`src/rtl/path_delay_monitor.sv`:
```
// Launch/capture monitor: toggles the drive into a path under test, times the
// synchronized response in clock cycles and flags out-of-tolerance, timeout or stuck paths.
module path_delay_monitor #(
    parameter int CNT_W       = 16,
    parameter int TIMEOUT     = 1000,
    parameter int SETTLE      = 16,
    parameter int SYNC_STAGES = 2,
    parameter bit INVERT      = 1'b1
) (
    input  logic             clk,
    input  logic             rst,
    input  logic             start,
    input  logic [CNT_W-1:0] ref_cnt,
    input  logic [CNT_W-1:0] tol,
    output logic             path_in,
    input  logic             path_out,
    output logic             busy,
    output logic             done,
    output logic [CNT_W-1:0] delay_cnt,
    output logic             timeout,
    output logic             stuck,
    output logic             alarm
);

    typedef enum logic [1:0] {IDLE, PREP, MEASURE, DONE} state_t;

    localparam logic [CNT_W-1:0] TIMEOUT_C     = CNT_W'(TIMEOUT);
    localparam logic [CNT_W-1:0] SETTLE_LAST_C = CNT_W'(SETTLE - 1);

    state_t                 state_q, state_d;
    logic [CNT_W-1:0]       cnt_q, cnt_d;
    logic [CNT_W-1:0]       ref_q, ref_d;
    logic [CNT_W-1:0]       tol_q, tol_d;
    logic [CNT_W-1:0]       delay_q, delay_d;
    logic                   path_in_q, path_in_d;
    logic                   busy_q, busy_d;
    logic                   done_q, done_d;
    logic                   timeout_q, timeout_d;
    logic                   stuck_q, stuck_d;
    logic                   alarm_q, alarm_d;
    logic [SYNC_STAGES-1:0] sync_q;

    logic             s_out;
    logic             level_ok;
    logic [CNT_W-1:0] meas;
    logic [CNT_W:0]   upper_lim;
    logic [CNT_W:0]   meas_plus_tol;
    logic             out_of_tol;

    // path_out is asynchronous to clk, so it crosses a plain flop chain first
    for (genvar gi = 0; gi < SYNC_STAGES; gi++) begin : g_sync
        always_ff @(posedge clk) begin
            if (rst) begin
                sync_q[gi] <= 1'b0;
            end else if (gi == 0) begin
                sync_q[gi] <= path_out;
            end else begin
                sync_q[gi] <= sync_q[(gi == 0) ? 0 : gi-1];
            end
        end
    end

    assign s_out    = sync_q[SYNC_STAGES-1];
    assign level_ok = (s_out == (path_in_q ^ INVERT));

    // One extra bit on both sums so ref+tol and delay+tol never wrap
    assign meas          = level_ok ? cnt_q : TIMEOUT_C;
    assign upper_lim     = {1'b0, ref_q} + {1'b0, tol_q};
    assign meas_plus_tol = {1'b0, meas} + {1'b0, tol_q};
    assign out_of_tol    = ({1'b0, meas} > upper_lim) || (meas_plus_tol < {1'b0, ref_q});

    always_comb begin
        state_d   = state_q;
        cnt_d     = cnt_q;
        ref_d     = ref_q;
        tol_d     = tol_q;
        delay_d   = delay_q;
        path_in_d = path_in_q;
        busy_d    = busy_q;
        done_d    = 1'b0;
        timeout_d = timeout_q;
        stuck_d   = stuck_q;
        alarm_d   = alarm_q;
        case (state_q)
            IDLE: begin
                if (start) begin
                    ref_d   = ref_cnt;
                    tol_d   = tol;
                    cnt_d   = '0;
                    busy_d  = 1'b1;
                    state_d = PREP;
                end
            end
            PREP: begin
                if (cnt_q == SETTLE_LAST_C) begin
                    if (!level_ok) begin
                        stuck_d   = 1'b1;
                        timeout_d = 1'b0;
                        alarm_d   = 1'b1;
                        delay_d   = '0;
                        done_d    = 1'b1;
                        busy_d    = 1'b0;
                        state_d   = DONE;
                    end else begin
                        path_in_d = ~path_in_q;
                        cnt_d     = '0;
                        state_d   = MEASURE;
                    end
                end else begin
                    cnt_d = cnt_q + 1'b1;
                end
            end
            MEASURE: begin
                // cnt_q already holds the cycles elapsed since launch, excluding this one
                if (level_ok || (cnt_q == TIMEOUT_C)) begin
                    delay_d   = meas;
                    timeout_d = !level_ok;
                    stuck_d   = 1'b0;
                    alarm_d   = !level_ok || out_of_tol;
                    done_d    = 1'b1;
                    busy_d    = 1'b0;
                    state_d   = DONE;
                end else begin
                    cnt_d = cnt_q + 1'b1;
                end
            end
            DONE: begin
                state_d = IDLE;
            end
            default: begin
                state_d = IDLE;
            end
        endcase
    end

    always_ff @(posedge clk) begin
        if (rst) begin
            state_q   <= IDLE;
            cnt_q     <= '0;
            ref_q     <= '0;
            tol_q     <= '0;
            delay_q   <= '0;
            path_in_q <= 1'b0;
            busy_q    <= 1'b0;
            done_q    <= 1'b0;
            timeout_q <= 1'b0;
            stuck_q   <= 1'b0;
            alarm_q   <= 1'b0;
        end else begin
            state_q   <= state_d;
            cnt_q     <= cnt_d;
            ref_q     <= ref_d;
            tol_q     <= tol_d;
            delay_q   <= delay_d;
            path_in_q <= path_in_d;
            busy_q    <= busy_d;
            done_q    <= done_d;
            timeout_q <= timeout_d;
            stuck_q   <= stuck_d;
            alarm_q   <= alarm_d;
        end
    end

    assign path_in   = path_in_q;
    assign busy      = busy_q;
    assign done      = done_q;
    assign delay_cnt = delay_q;
    assign timeout   = timeout_q;
    assign stuck     = stuck_q;
    assign alarm     = alarm_q;

endmodule

```
`config.mk`:
```
export PLATFORM = asap7
export DESIGN_NAME = path_delay_monitor
export DESIGN_NICKNAME = d
export VERILOG_FILES = /design/src/rtl/path_delay_monitor.sv
export SDC_FILE = /design/constraint.sdc
export NUM_CORES = 1
export LEC_CHECK = 0
export ABC_AREA = 1
export BUFFER_PORTS_ARGS = -buffer_cell BUFx2_ASAP7_75t_R
export CAP_MARGIN = 10
export CORE_MARGIN = 1.5
export CORE_UTILIZATION = 62
export CORNER = WC
export CTS_CLUSTER_DIAMETER = 40
export DETAILED_ROUTE_END_ITERATION = 10
export PLACE_DENSITY = 0.79
export SYNTH_ARGS = -nofsm -noshare
export SYNTH_HDL_FRONTEND = slang
export SYNTH_SLANG_ARGS = --single-unit
```
`constraint.sdc`:
```
# times in ps, capacitances in fF
create_clock -name clk -period 1042 [get_ports clk]
set_input_delay 0 -clock clk [delete_from_list [all_inputs] [get_ports clk]]
set_output_delay 0 -clock clk [all_outputs]
set_load 0.5 [all_outputs]
```
==> flow_metrics.env, run 1 <==
export IMPL_status="finished, final reports clean"
export IMPL_cts_tree="built"
export IMPL_seq_area_frac_synth_pct=19.3
export IMPL_tightestPinTransition_ps=213
export IMPL_cap_violations=0
export IMPL_hold_buffers=102
export IMPL_num_antenna_cells=0
export IMPL_synth_nets=1052
export IMPL_synth_top_cell_area_share_pct=19.3
export IMPL_place_congestion=0.570
export IMPL_crit_path_cell_trace="XOR2x2 -> BUFx2 -> NAND3x1 -> NAND2x1 -> NOR2x2 -> AND2x2 -> INVx2 -> NOR2x1 -> AOI21x1 -> NAND2x2 -> NAND2x1 -> XOR2x2 -> NAND2x1 -> NOR2x1 -> NAND2x1 -> NAND2x1 -> AOI21x1"
export IMPL_cp_start_kind="flop"
export IMPL_hpwl_um=1830
export IMPL_highest_layer="M5"
export IMPL_drive_gt1_share_pct=34.6
export IMPL_worstPathArrival_ps=920
export IMPL_cts_htree_levels=3
export IMPL_cp_data_required_time_ps=1118
export IMPL_power_leakage_nw=1550
export IMPL_syn_instance_count=1014
export IMPL_synth_compound_area_share_pct=30.2
export IMPL_mostFrequentLayoutCell="BUFx2"
export IMPL_pwr_share_clk_pct=12.7
export IMPL_end_kind="flop"
export IMPL_crit_fanout=17
export IMPL_switchingPower_w=0.000211
export IMPL_combPwrFrac_pct=64.1
export IMPL_p_int_w=0.000239
export IMPL_synth_cell_types=37
export IMPL_ys_ff_latch=74
export IMPL_synth_xor_area_share_pct=7.17
export IMPL_syn_to_final_growth_pct=12.3
export IMPL_syn_area_um2=112
export IMPL_cp_slowest_stage_delay_ps=123
export IMPL_critPathSlowestCell="XOR2x2"
export IMPL_start_util_pct=63.2
export IMPL_fp_dieW_um=16.4
export IMPL_synthArstFlopShare_pct=0
export IMPL_drc=0
export IMPL_grt_util_all_layers_pct=10.7
export IMPL_portBuffers=57
export IMPL_hold_path_class="primary input to flop"
export IMPL_synthTopCellsByArea="DFFHQNx1 (19%), AOI21x1 (10%), NAND2x1 (8.7%)"
export IMPL_path_common_cell="NAND2x1"
export IMPL_layout_common_cells="BUFx2 (164), INVx1 (159), NAND2x1 (112), NOR2x1 (105), AOI21x1 (97)"
export IMPL_finalSetupViolCount=0
export IMPL_vias_per_cell=6.81
export IMPL_clock_skew_ps=6.81
export IMPL_setup_tns_ps=0
export IMPL_yosys_warnings=1
export IMPL_die_area_um2=270
export IMPL_yosysTopAreaCell="DFFHQNx1"
export IMPL_switching_share_pct=46.7
export IMPL_wl_um=2330
export IMPL_postSynthAreaPerCell_um2=0.110
export IMPL_worst_path_buf_inv=2
export IMPL_boundaryPins=58
export IMPL_relSlewSlack_pct=33.4
export IMPL_final_antenna_net_count=0
export IMPL_first_global_vias=7908
export IMPL_gr_total_overflow=0
export IMPL_grt_pass1_wl_um=3750
export IMPL_synth_fa_ha_area_share_pct=1.42
export IMPL_period_share_pct=81.1
export IMPL_period_minus_slack_ps=845
export IMPL_wl_m3_um=1210
export IMPL_first_pass_iters=4
export IMPL_p_seq_share_pct=23.2
export IMPL_whs_ps=3.45
export IMPL_power_density_mw_per_mm2=3580
export IMPL_dr_total_vias=8524
export IMPL_cts_buffers=9
export IMPL_dp_cells=1134
export IMPL_placementRows=49
export IMPL_insertion_delay_ps=97
export IMPL_drt_iter0_drc=79
export IMPL_clockBufferDepth=2
export IMPL_clkTransAtPathRegs_ps=40
export IMPL_cts_root_buf="BUFx4"
export IMPL_path_delay_family="simple AND/OR/NAND/NOR gates"
export IMPL_peakVddDrop_uv=1040
export IMPL_cts_num_sinks=74
export IMPL_fp_dieH_um=16.4
export IMPL_synthSimpleGateAreaFrac_pct=32.5
export IMPL_critical_path_class="flop to flop"
export IMPL_layoutNonFillerInstCount=1252
export IMPL_wl_per_cell_um=1.86
export IMPL_cts_resized=0
export IMPL_postCtsSetupRepairBufs=0
export IMPL_timing_hold_violations_final=0
export IMPL_drt_m2_wl_um=866
export IMPL_max_freq_ghz=1.18
export IMPL_synth_ff_type="DFFHQNx1"
export IMPL_grt_max_degree=35
export IMPL_totalPowerFinal_w=0.000451
export IMPL_finalNetCount=1187
export IMPL_slew_violations=0
export IMPL_synth_comb_area_leader="simple AND/OR/NAND/NOR gates"
export IMPL_core_area_um2=177
export IMPL_rsz0062_at_grt="false"
export IMPL_route_m4_wl_um=203
[layout make-up]
cell class              instances  area [µm²]
fillers                      1022        51.4
repair buffers                163        11.9
inverters                     164        7.25
flip-flops and latches         74        21.6
clock buffers                  13        1.98
well taps                      98        2.86
multi-input cells             737        79.9
clock inverters                 3       0.292
[metal layers]
layer | global-route usage, % | up-vias
M6 | 0 | 0
M4 | 1.94 | 45
M3 | 23.4 | 399
M2 | 24.0 | 4553
M5 | 1.96 | 0
M7 | 0 | -
M1 | - | 3527
[worst reg2reg max path, stage delays in order, from the launching register on]
cell and delay (ps):
DFFHQNx1 102, XOR2x2 123, BUFx2 123, NAND3x1 49
NAND2x1 60, NOR2x2 40, AND2x2 43, INVx2 21
NOR2x1 22, AOI21x1 45, NAND2x2 31, NAND2x1 24
XOR2x2 45, NAND2x1 19, NOR2x1 19, NAND2x1 23
NAND2x1 17, AOI21x1 19
[flip-flops by register name (all words and copies together), names as in the netlist]
register / cells
alarm: 1
busy: 1
cnt_q: 16
delay_cnt: 16
done: 1
path_in: 1
ref_q: 16
s_out: 1
state_q: 2
stuck: 1
sync_q: 1
timeout: 1
tol_q: 16
[synthesized netlist by cell type, types with 2 or more instances]
master / instances
AND2x2: 64
AND3x1: 21
AND4x1: 5
AND5x1: 2
AO21x1: 37
AOI211x1: 4
AOI21x1: 97
BUFx12f: 2
BUFx2: 34
BUFx3: 3
DFFHQNx1: 74
FAx1: 2
INVx1: 161
INVx2: 3
MAJx2: 9
NAND2x1: 112
NAND2x2: 10
NAND3x1: 23
NOR2x1: 105
NOR2x2: 3
NOR3x1: 14
OA211x2: 4
OA21x2: 72
OAI21x1: 84
OR3x1: 5
OR4x1: 6
XNOR2x2: 4
XOR2x2: 45
[cell families after synthesis]
kind of cell | Yosys count
DFF | 74
xor gates and xnor gates | 50
AOI/OAI and AO/OA | 304
buffers and inverters | 203
and+or+nand+nor | 372
adders and majority gates | 11
[metrics by stage]
stage | utilization (%) | instance area [µm²] | setup WS (ps)
floorplan | - | 112 | 220
global placement | 65.5 | 116 | 229
detailed placement | 65.5 | 116 | 214
CTS | 71.0 | 126 | 209
global route | 71.0 | 126 | 166
finish | 71.0 | 126 | 197
[worst paths after layout]
check	start	to	slack (ps)	cells after the start
setup / recovery	s_out	alarm	197	17
hold / removal	rst	cnt_q[0]	3	5
setup reg to reg	s_out	alarm	197	17
hold reg to reg	sync_q[0]	s_out	74	1
[power groups by stage]
stage / clock network (W) / logic (W) / registers (W)
global placement: 0 / 0.000273 / 0.000107
finish: 0.0000574 / 0.000289 / 0.000104
global route: 0.0000592 / 0.000304 / 0.000105
floorplan: 0 / 0.000258 / 0.000101
CTS: 0.0000572 / 0.000287 / 0.000105
detailed placement: 0 / 0.000276 / 0.000107
No activity file was read; power rests on OpenSTA's default activity.
==> run 2, diff against run 1 <==
--- a/config.mk
+++ b/config.mk
@@ -9,11 +9,11 @@
 export BUFFER_PORTS_ARGS = -buffer_cell BUFx2_ASAP7_75t_R
 export CAP_MARGIN = 10
 export CORE_MARGIN = 1.5
-export CORE_UTILIZATION = 62
+export CORE_UTILIZATION = 56
 export CORNER = WC
 export CTS_CLUSTER_DIAMETER = 40
 export DETAILED_ROUTE_END_ITERATION = 10
-export PLACE_DENSITY = 0.79
+export PLACE_DENSITY = 0.75
 export SYNTH_ARGS = -nofsm -noshare
 export SYNTH_HDL_FRONTEND = slang
 export SYNTH_SLANG_ARGS = --single-unit
==> constraint.sdc (replaced) <==
# times in ps, capacitances in fF
create_clock -name clk -period 770 [get_ports clk]
set_input_delay 0 -clock clk [delete_from_list [all_inputs] [get_ports clk]]
set_output_delay 0 -clock clk [all_outputs]
set_load 0.5 [all_outputs]
==> flow_metrics.env, run 2 (synthesized netlist as in run 1, its figures left out) <==
export IMPL_worst_path_buf_inv=1
export IMPL_critPathLaunch="s_out"
export IMPL_final_antenna_net_count=0
export IMPL_drc=0
export IMPL_layoutNonFillerInstCount=1271
export IMPL_max_freq_ghz=1.35
export IMPL_path_delay_family="simple AND/OR/NAND/NOR gates"
export IMPL_grt_pass1_wl_um=3810
export IMPL_nFillCells=1089
export IMPL_cts_num_sinks=74
export IMPL_hold_path_class="primary input to flop"
export IMPL_cap_violations=0
export IMPL_postCtsSetupRepairBufs=0
export IMPL_finalSetupViolCount=0
export IMPL_drive_gt1_share_pct=35.7
export IMPL_period_minus_slack_ps=738
export IMPL_rrSetupSlack_ps=32
export IMPL_crit_fanout=19
export IMPL_first_pass_iters=6
export IMPL_post_dp_cell_area_um2=118
export IMPL_fp_dieH_um=17.1
export IMPL_cp_data_required_time_ps=843
export IMPL_grt_util_all_layers_pct=9.78
export IMPL_status="finished, final reports clean"
export IMPL_worstPathArrival_ps=811
export IMPL_ff2ff_path_depth=16
export IMPL_cp_start_kind="flop"
export IMPL_cts_tree="built"
export IMPL_vias_per_cell=6.80
export IMPL_num_antenna_cells=0
export IMPL_boundaryPins=58
export IMPL_gr_total_overflow=0
export IMPL_stdcell_area_um2=127
export IMPL_whs_ps=5.97
export IMPL_finish_utilization_pct=65.5
export IMPL_first_global_vias=8008
export IMPL_end_kind="flop"
export IMPL_rsz0062_at_grt="false"
export IMPL_power_leakage_nw=1570
export IMPL_cp_depth=16
export IMPL_period_share_pct=95.9
export IMPL_dr_total_vias=8644
export IMPL_relSlewSlack_pct=36.5
export IMPL_path_common_cell="NAND2x1"
export IMPL_place_congestion=0.597
export IMPL_cts_root_buf="BUFx4"
export IMPL_drt_iter0_drc=100
export IMPL_cts_htree_levels=3
export IMPL_dp_cells=1155
export IMPL_cp_slowest_stage_delay_ps=101
export IMPL_mostFrequentLayoutCell="BUFx2"
export IMPL_wl_um=2350
export IMPL_die_area_um2=294
export IMPL_insertion_delay_ps=96
export IMPL_r2r_end="alarm"
export IMPL_placementRows=51
export IMPL_start_util_pct=57.7
export IMPL_critical_path_class="flop to flop"
export IMPL_clock_skew_ps=6.47
export IMPL_finalNetCount=1203
export IMPL_hpwl_um=1900
export IMPL_critPathSlowestCell="DFFHQNx1"
export IMPL_peakVddDrop_uv=1530
export IMPL_timing_hold_violations_final=0
export IMPL_tightestPinTransition_ps=203
export IMPL_setup_tns_ps=0
export IMPL_cp_endpoint="alarm"
export IMPL_grt_max_degree=37
export IMPL_clockBufferDepth=2
export IMPL_crit_path_cell_trace="XOR2x2 -> BUFx5 -> NAND2x1 -> XOR2x2 -> NOR2x2 -> NAND2x2 -> OAI21x1 -> AOI21x1 -> NAND2x2 -> NAND2x1 -> XOR2x2 -> NAND2x1 -> NOR2x1 -> NAND2x1 -> NAND2x1 -> AOI21x1"
export IMPL_wl_per_cell_um=1.85
export IMPL_clkTransAtPathRegs_ps=37
export IMPL_fp_dieW_um=17.1
export IMPL_core_area_um2=194
export IMPL_cts_buffers=9
export IMPL_portBuffers=57
export IMPL_power_density_mw_per_mm2=4790
export IMPL_r2r_start="s_out"
export IMPL_syn_to_final_growth_pct=13.5
export IMPL_slew_violations=0
export IMPL_layout_common_cells="BUFx2 (180), INVx1 (158), NAND2x1 (110), NOR2x1 (105), AOI21x1 (97)"
==> run 2: cell types whose count changed in the layout (fill, tap and decap cells not counted) <==
| cell | change |
|---|---|
| NAND2x2 | +2 |
| INVx2 | +1 |
| BUFx4f | -1 |
| NAND2x1 | -2 |
| INVx1 | -1 |
| BUFx2 | +16 |
| INVx6 | -1 |
| BUFx5 | +1 |
==> run 2: worst min-delay path by stage <==
stage / slack [ps] / cells past startpoint / to / startpoint
finish: 6 / 5 / cnt_q[0] / rst
global route: 0.04 / 4 / tol_q[14] / tol[14]
CTS: 2 / 4 / tol_q[14] / tol[14]
detailed placement: 38 / 2 / sync_q[0] / path_out
global placement: 38 / 2 / sync_q[0] / path_out
floorplan: 11 / 1 / sync_q[0] / path_out
==> run 2: timing repair <==
| action | in CTS | in global routing |
|---|---|---|
| hold buffers | 101 | 0 |
| hold endpoints to repair | 45 | 0 |
| gates resized for setup | 0 | 1 |
| endpoints found under the setup margin | 0 | 1 |
==> run 2: layout make-up <==
type                       instances  area [µm²]  share of cell area, %
inverter                         164        7.26                   5.71
tap                              102        2.97                   2.34
sequential                        74        21.6                   17.0
clock buffer                      13        1.94                   1.53
multi-input combinational        737        80.0                   63.0
clock inverter                     2       0.175                  0.138
timing repair buffer             179        13.1                   10.3
==> run 2: per-layer routing <==
metal	vias up	global-route usage, %	wire length, µm
M1	3558	-	-
M2	4676	22.1	912
M3	356	20.9	1210
M4	54	2.21	175
M5	0	1.75	50
M6	0	0	0
M7	-	0	0
==> run 2: worst register-to-register path, delay by kind of cell, from the launching register on <==
kind                      cells  stage delay (ps)
and+or+nand+nor               9              251
DFF                           1              101
xor gates and xnor gates      3              196
buffers and inverters         1               70
AOI/OAI and AO/OA             3               98
==> run 2: stage by stage <==
| stage | total power, W | setup slack, ps |
|---|---|---|
| after floorplan | 0.000486 | -6.61 |
| after global placement | 0.000520 | 45.6 |
| after detailed placement | 0.000522 | 33.0 |
| after CTS | 0.000608 | 27.0 |
| after global routing | 0.000633 | 8.15 |
| final | 0.000609 | 31.7 |
==> run 2: power breakdown <==
group	internal, W	switching (W)
combinational	0.000165	0.000230
sequential	0.000119	0.0000205
clock	0.0000398	0.0000329
==> run 3, diff against run 2 <==
--- a/config.mk
+++ b/config.mk
@@ -8,6 +8,7 @@
 export ABC_AREA = 1
 export BUFFER_PORTS_ARGS = -buffer_cell BUFx2_ASAP7_75t_R
 export CAP_MARGIN = 10
+export CORE_ASPECT_RATIO = 0.75
 export CORE_MARGIN = 1.5
 export CORE_UTILIZATION = 56
 export CORNER = WC
==> flow_metrics.env, run 3 (synthesized netlist as in run 1, its figures left out) <==
export IMPL_status="finished, final reports clean"
export IMPL_drc=0
export IMPL_syn_to_final_growth_pct=13.2
export IMPL_tightestPinTransition_ps=225
export IMPL_grt_max_degree=37
export IMPL_insertion_delay_ps=100
export IMPL_fp_dieH_um=15.2
export IMPL_first_pass_iters=3
export IMPL_crit_fanout=13
export IMPL_grt_pass1_wl_um=4070
export IMPL_final_antenna_net_count=0
export IMPL_gr_total_overflow=0
export IMPL_placementRows=44
export IMPL_nFillCells=1041
export IMPL_fp_dieW_um=19.3
export IMPL_cts_root_buf="BUFx4"
export IMPL_postCtsSetupRepairBufs=0
export IMPL_hpwl_um=2050
export IMPL_cp_data_required_time_ps=849
export IMPL_portBuffers=57
export IMPL_whs_ps=7.44
export IMPL_rsz0062_at_grt="false"
export IMPL_layoutNonFillerInstCount=1256
export IMPL_worstPathArrival_ps=821
export IMPL_period_minus_slack_ps=742
export IMPL_power_density_mw_per_mm2=4830
export IMPL_r2r_end="alarm"
export IMPL_cts_htree_levels=3
export IMPL_clockBufferDepth=2
export IMPL_place_congestion=0.603
export IMPL_max_freq_ghz=1.35
export IMPL_core_area_um2=194
export IMPL_rrSetupSlack_ps=28
export IMPL_peakVddDrop_uv=2240
export IMPL_num_antenna_cells=0
export IMPL_cts_tree="built"
export IMPL_cts_num_sinks=74
export IMPL_period_share_pct=96.4
export IMPL_hold_path_class="primary input to flop"
export IMPL_layout_common_cells="BUFx2 (174), INVx1 (158), NAND2x1 (111), NOR2x1 (105), AOI21x1 (97)"
export IMPL_die_area_um2=295
export IMPL_critPathLaunch="s_out"
export IMPL_dp_cells=1138
export IMPL_cap_violations=0
export IMPL_finalNetCount=1201
export IMPL_r2r_start="s_out"
export IMPL_slew_violations=0
export IMPL_clkTransAtPathRegs_ps=40
export IMPL_power_leakage_nw=1570
export IMPL_grt_util_all_layers_pct=10.9
export IMPL_end_kind="flop"
export IMPL_timing_hold_violations_final=0
export IMPL_boundaryPins=58
export IMPL_clock_skew_ps=8.26
export IMPL_drt_iter0_drc=159
export IMPL_dr_total_vias=8992
export IMPL_wl_um=2590
export IMPL_critical_path_class="flop to flop"
export IMPL_cp_start_kind="flop"
export IMPL_vias_per_cell=7.16
export IMPL_wl_per_cell_um=2.06
export IMPL_cts_buffers=9
export IMPL_cp_endpoint="alarm"
export IMPL_mostFrequentLayoutCell="BUFx2"
export IMPL_ff2ff_path_depth=17
export IMPL_finalSetupViolCount=0
export IMPL_drive_gt1_share_pct=35.5
export IMPL_start_util_pct=57.8
export IMPL_first_global_vias=8001
export IMPL_relSlewSlack_pct=29.7
-- run 3: cell types whose count changed in the layout (fill, tap and decap cells not counted), sizes merged --
cell / change
CKINVDC: +2
INV: +1
BUF: -4
-- run 3: layer usage --
| metal | vias up | wire [µm] | global-route usage, % |
|---|---|---|---|
| M7 | - | 0 | 0 |
| M6 | 0 | 0 | 0 |
| M5 | 0 | 53 | 2.03 |
| M4 | 64 | 324 | 3.00 |
| M3 | 564 | 1160 | 20.0 |
| M2 | 4810 | 1040 | 28.0 |
| M1 | 3554 | - | - |
-- run 3: how the worst min path moves through the flow --
stage / depth (start not counted) / slack, ps / endpoint / startpoint
2_1_floorplan: 1 / 11 / sync_q[0] / path_out
6_report: 5 / 7 / sync_q[0] / path_out
4_1_cts: 5 / 6 / cnt_q[0] / rst
5_1_grt: 5 / 4 / sync_q[0] / path_out
3_5_place_dp: 2 / 38 / sync_q[0] / path_out
3_3_place_gp: 2 / 37 / sync_q[0] / path_out
-- run 3: through the flow --
stage	TNS (ps)	cell area [µm²]	total power [W]	utilization, %	worst slack (ps)
5_1_grt	0	127	0.000636	65.5	4.33
3_3_place_gp	0	117	0.000523	60.3	31.5
4_1_cts	0	127	0.000609	65.4	12.1
6_report	0	127	0.000612	65.5	27.8
3_5_place_dp	0	117	0.000525	60.3	15.9
2_1_floorplan	-6.61	112	0.000486	-	-6.61
-- run 3: cell type report --
class	count	area, µm²	area share (%)
well taps	88	2.57	2.02
clock inverters	5	0.889	0.701
flip-flops and latches	74	21.6	17.0
repair buffers	177	13.0	10.2
clock buffers	11	1.56	1.23
inverters	164	7.26	5.73
multi-input cells	737	80.0	63.1
-- run 3: where the power goes --
group          internal, W  leakage, nW  switching [W]
Sequential        0.000119          198      0.0000226
Combinational     0.000165         1330       0.000232
Clock            0.0000340         36.7      0.0000382
Total             0.000318         1570       0.000293
-- run 3: repair_timing --
| item | CTS | global route |
|---|---|---|
| resized for setup | 0 | 2 |
| endpoints found under the hold margin | 46 | 0 |
| hold buffers | 102 | 0 |
| setup endpoints to repair | 0 | 1 |
-- run 3: worst max-delay path, cell delays in order (launching register included) --
cell	delay [ps]
DFFHQNx1	101
XOR2x2	76
BUFx3	72
NAND2x1	34
XOR2x2	75
NOR2x2	27
AND2x2	42
INVx2	21
NOR2x1	22
AOI21x1	44
NAND2x2	29
NAND2x1	24
XOR2x2	46
NAND2x1	20
NOR2x1	21
NAND2x1	24
NAND2x1	19
AOI21x1	19
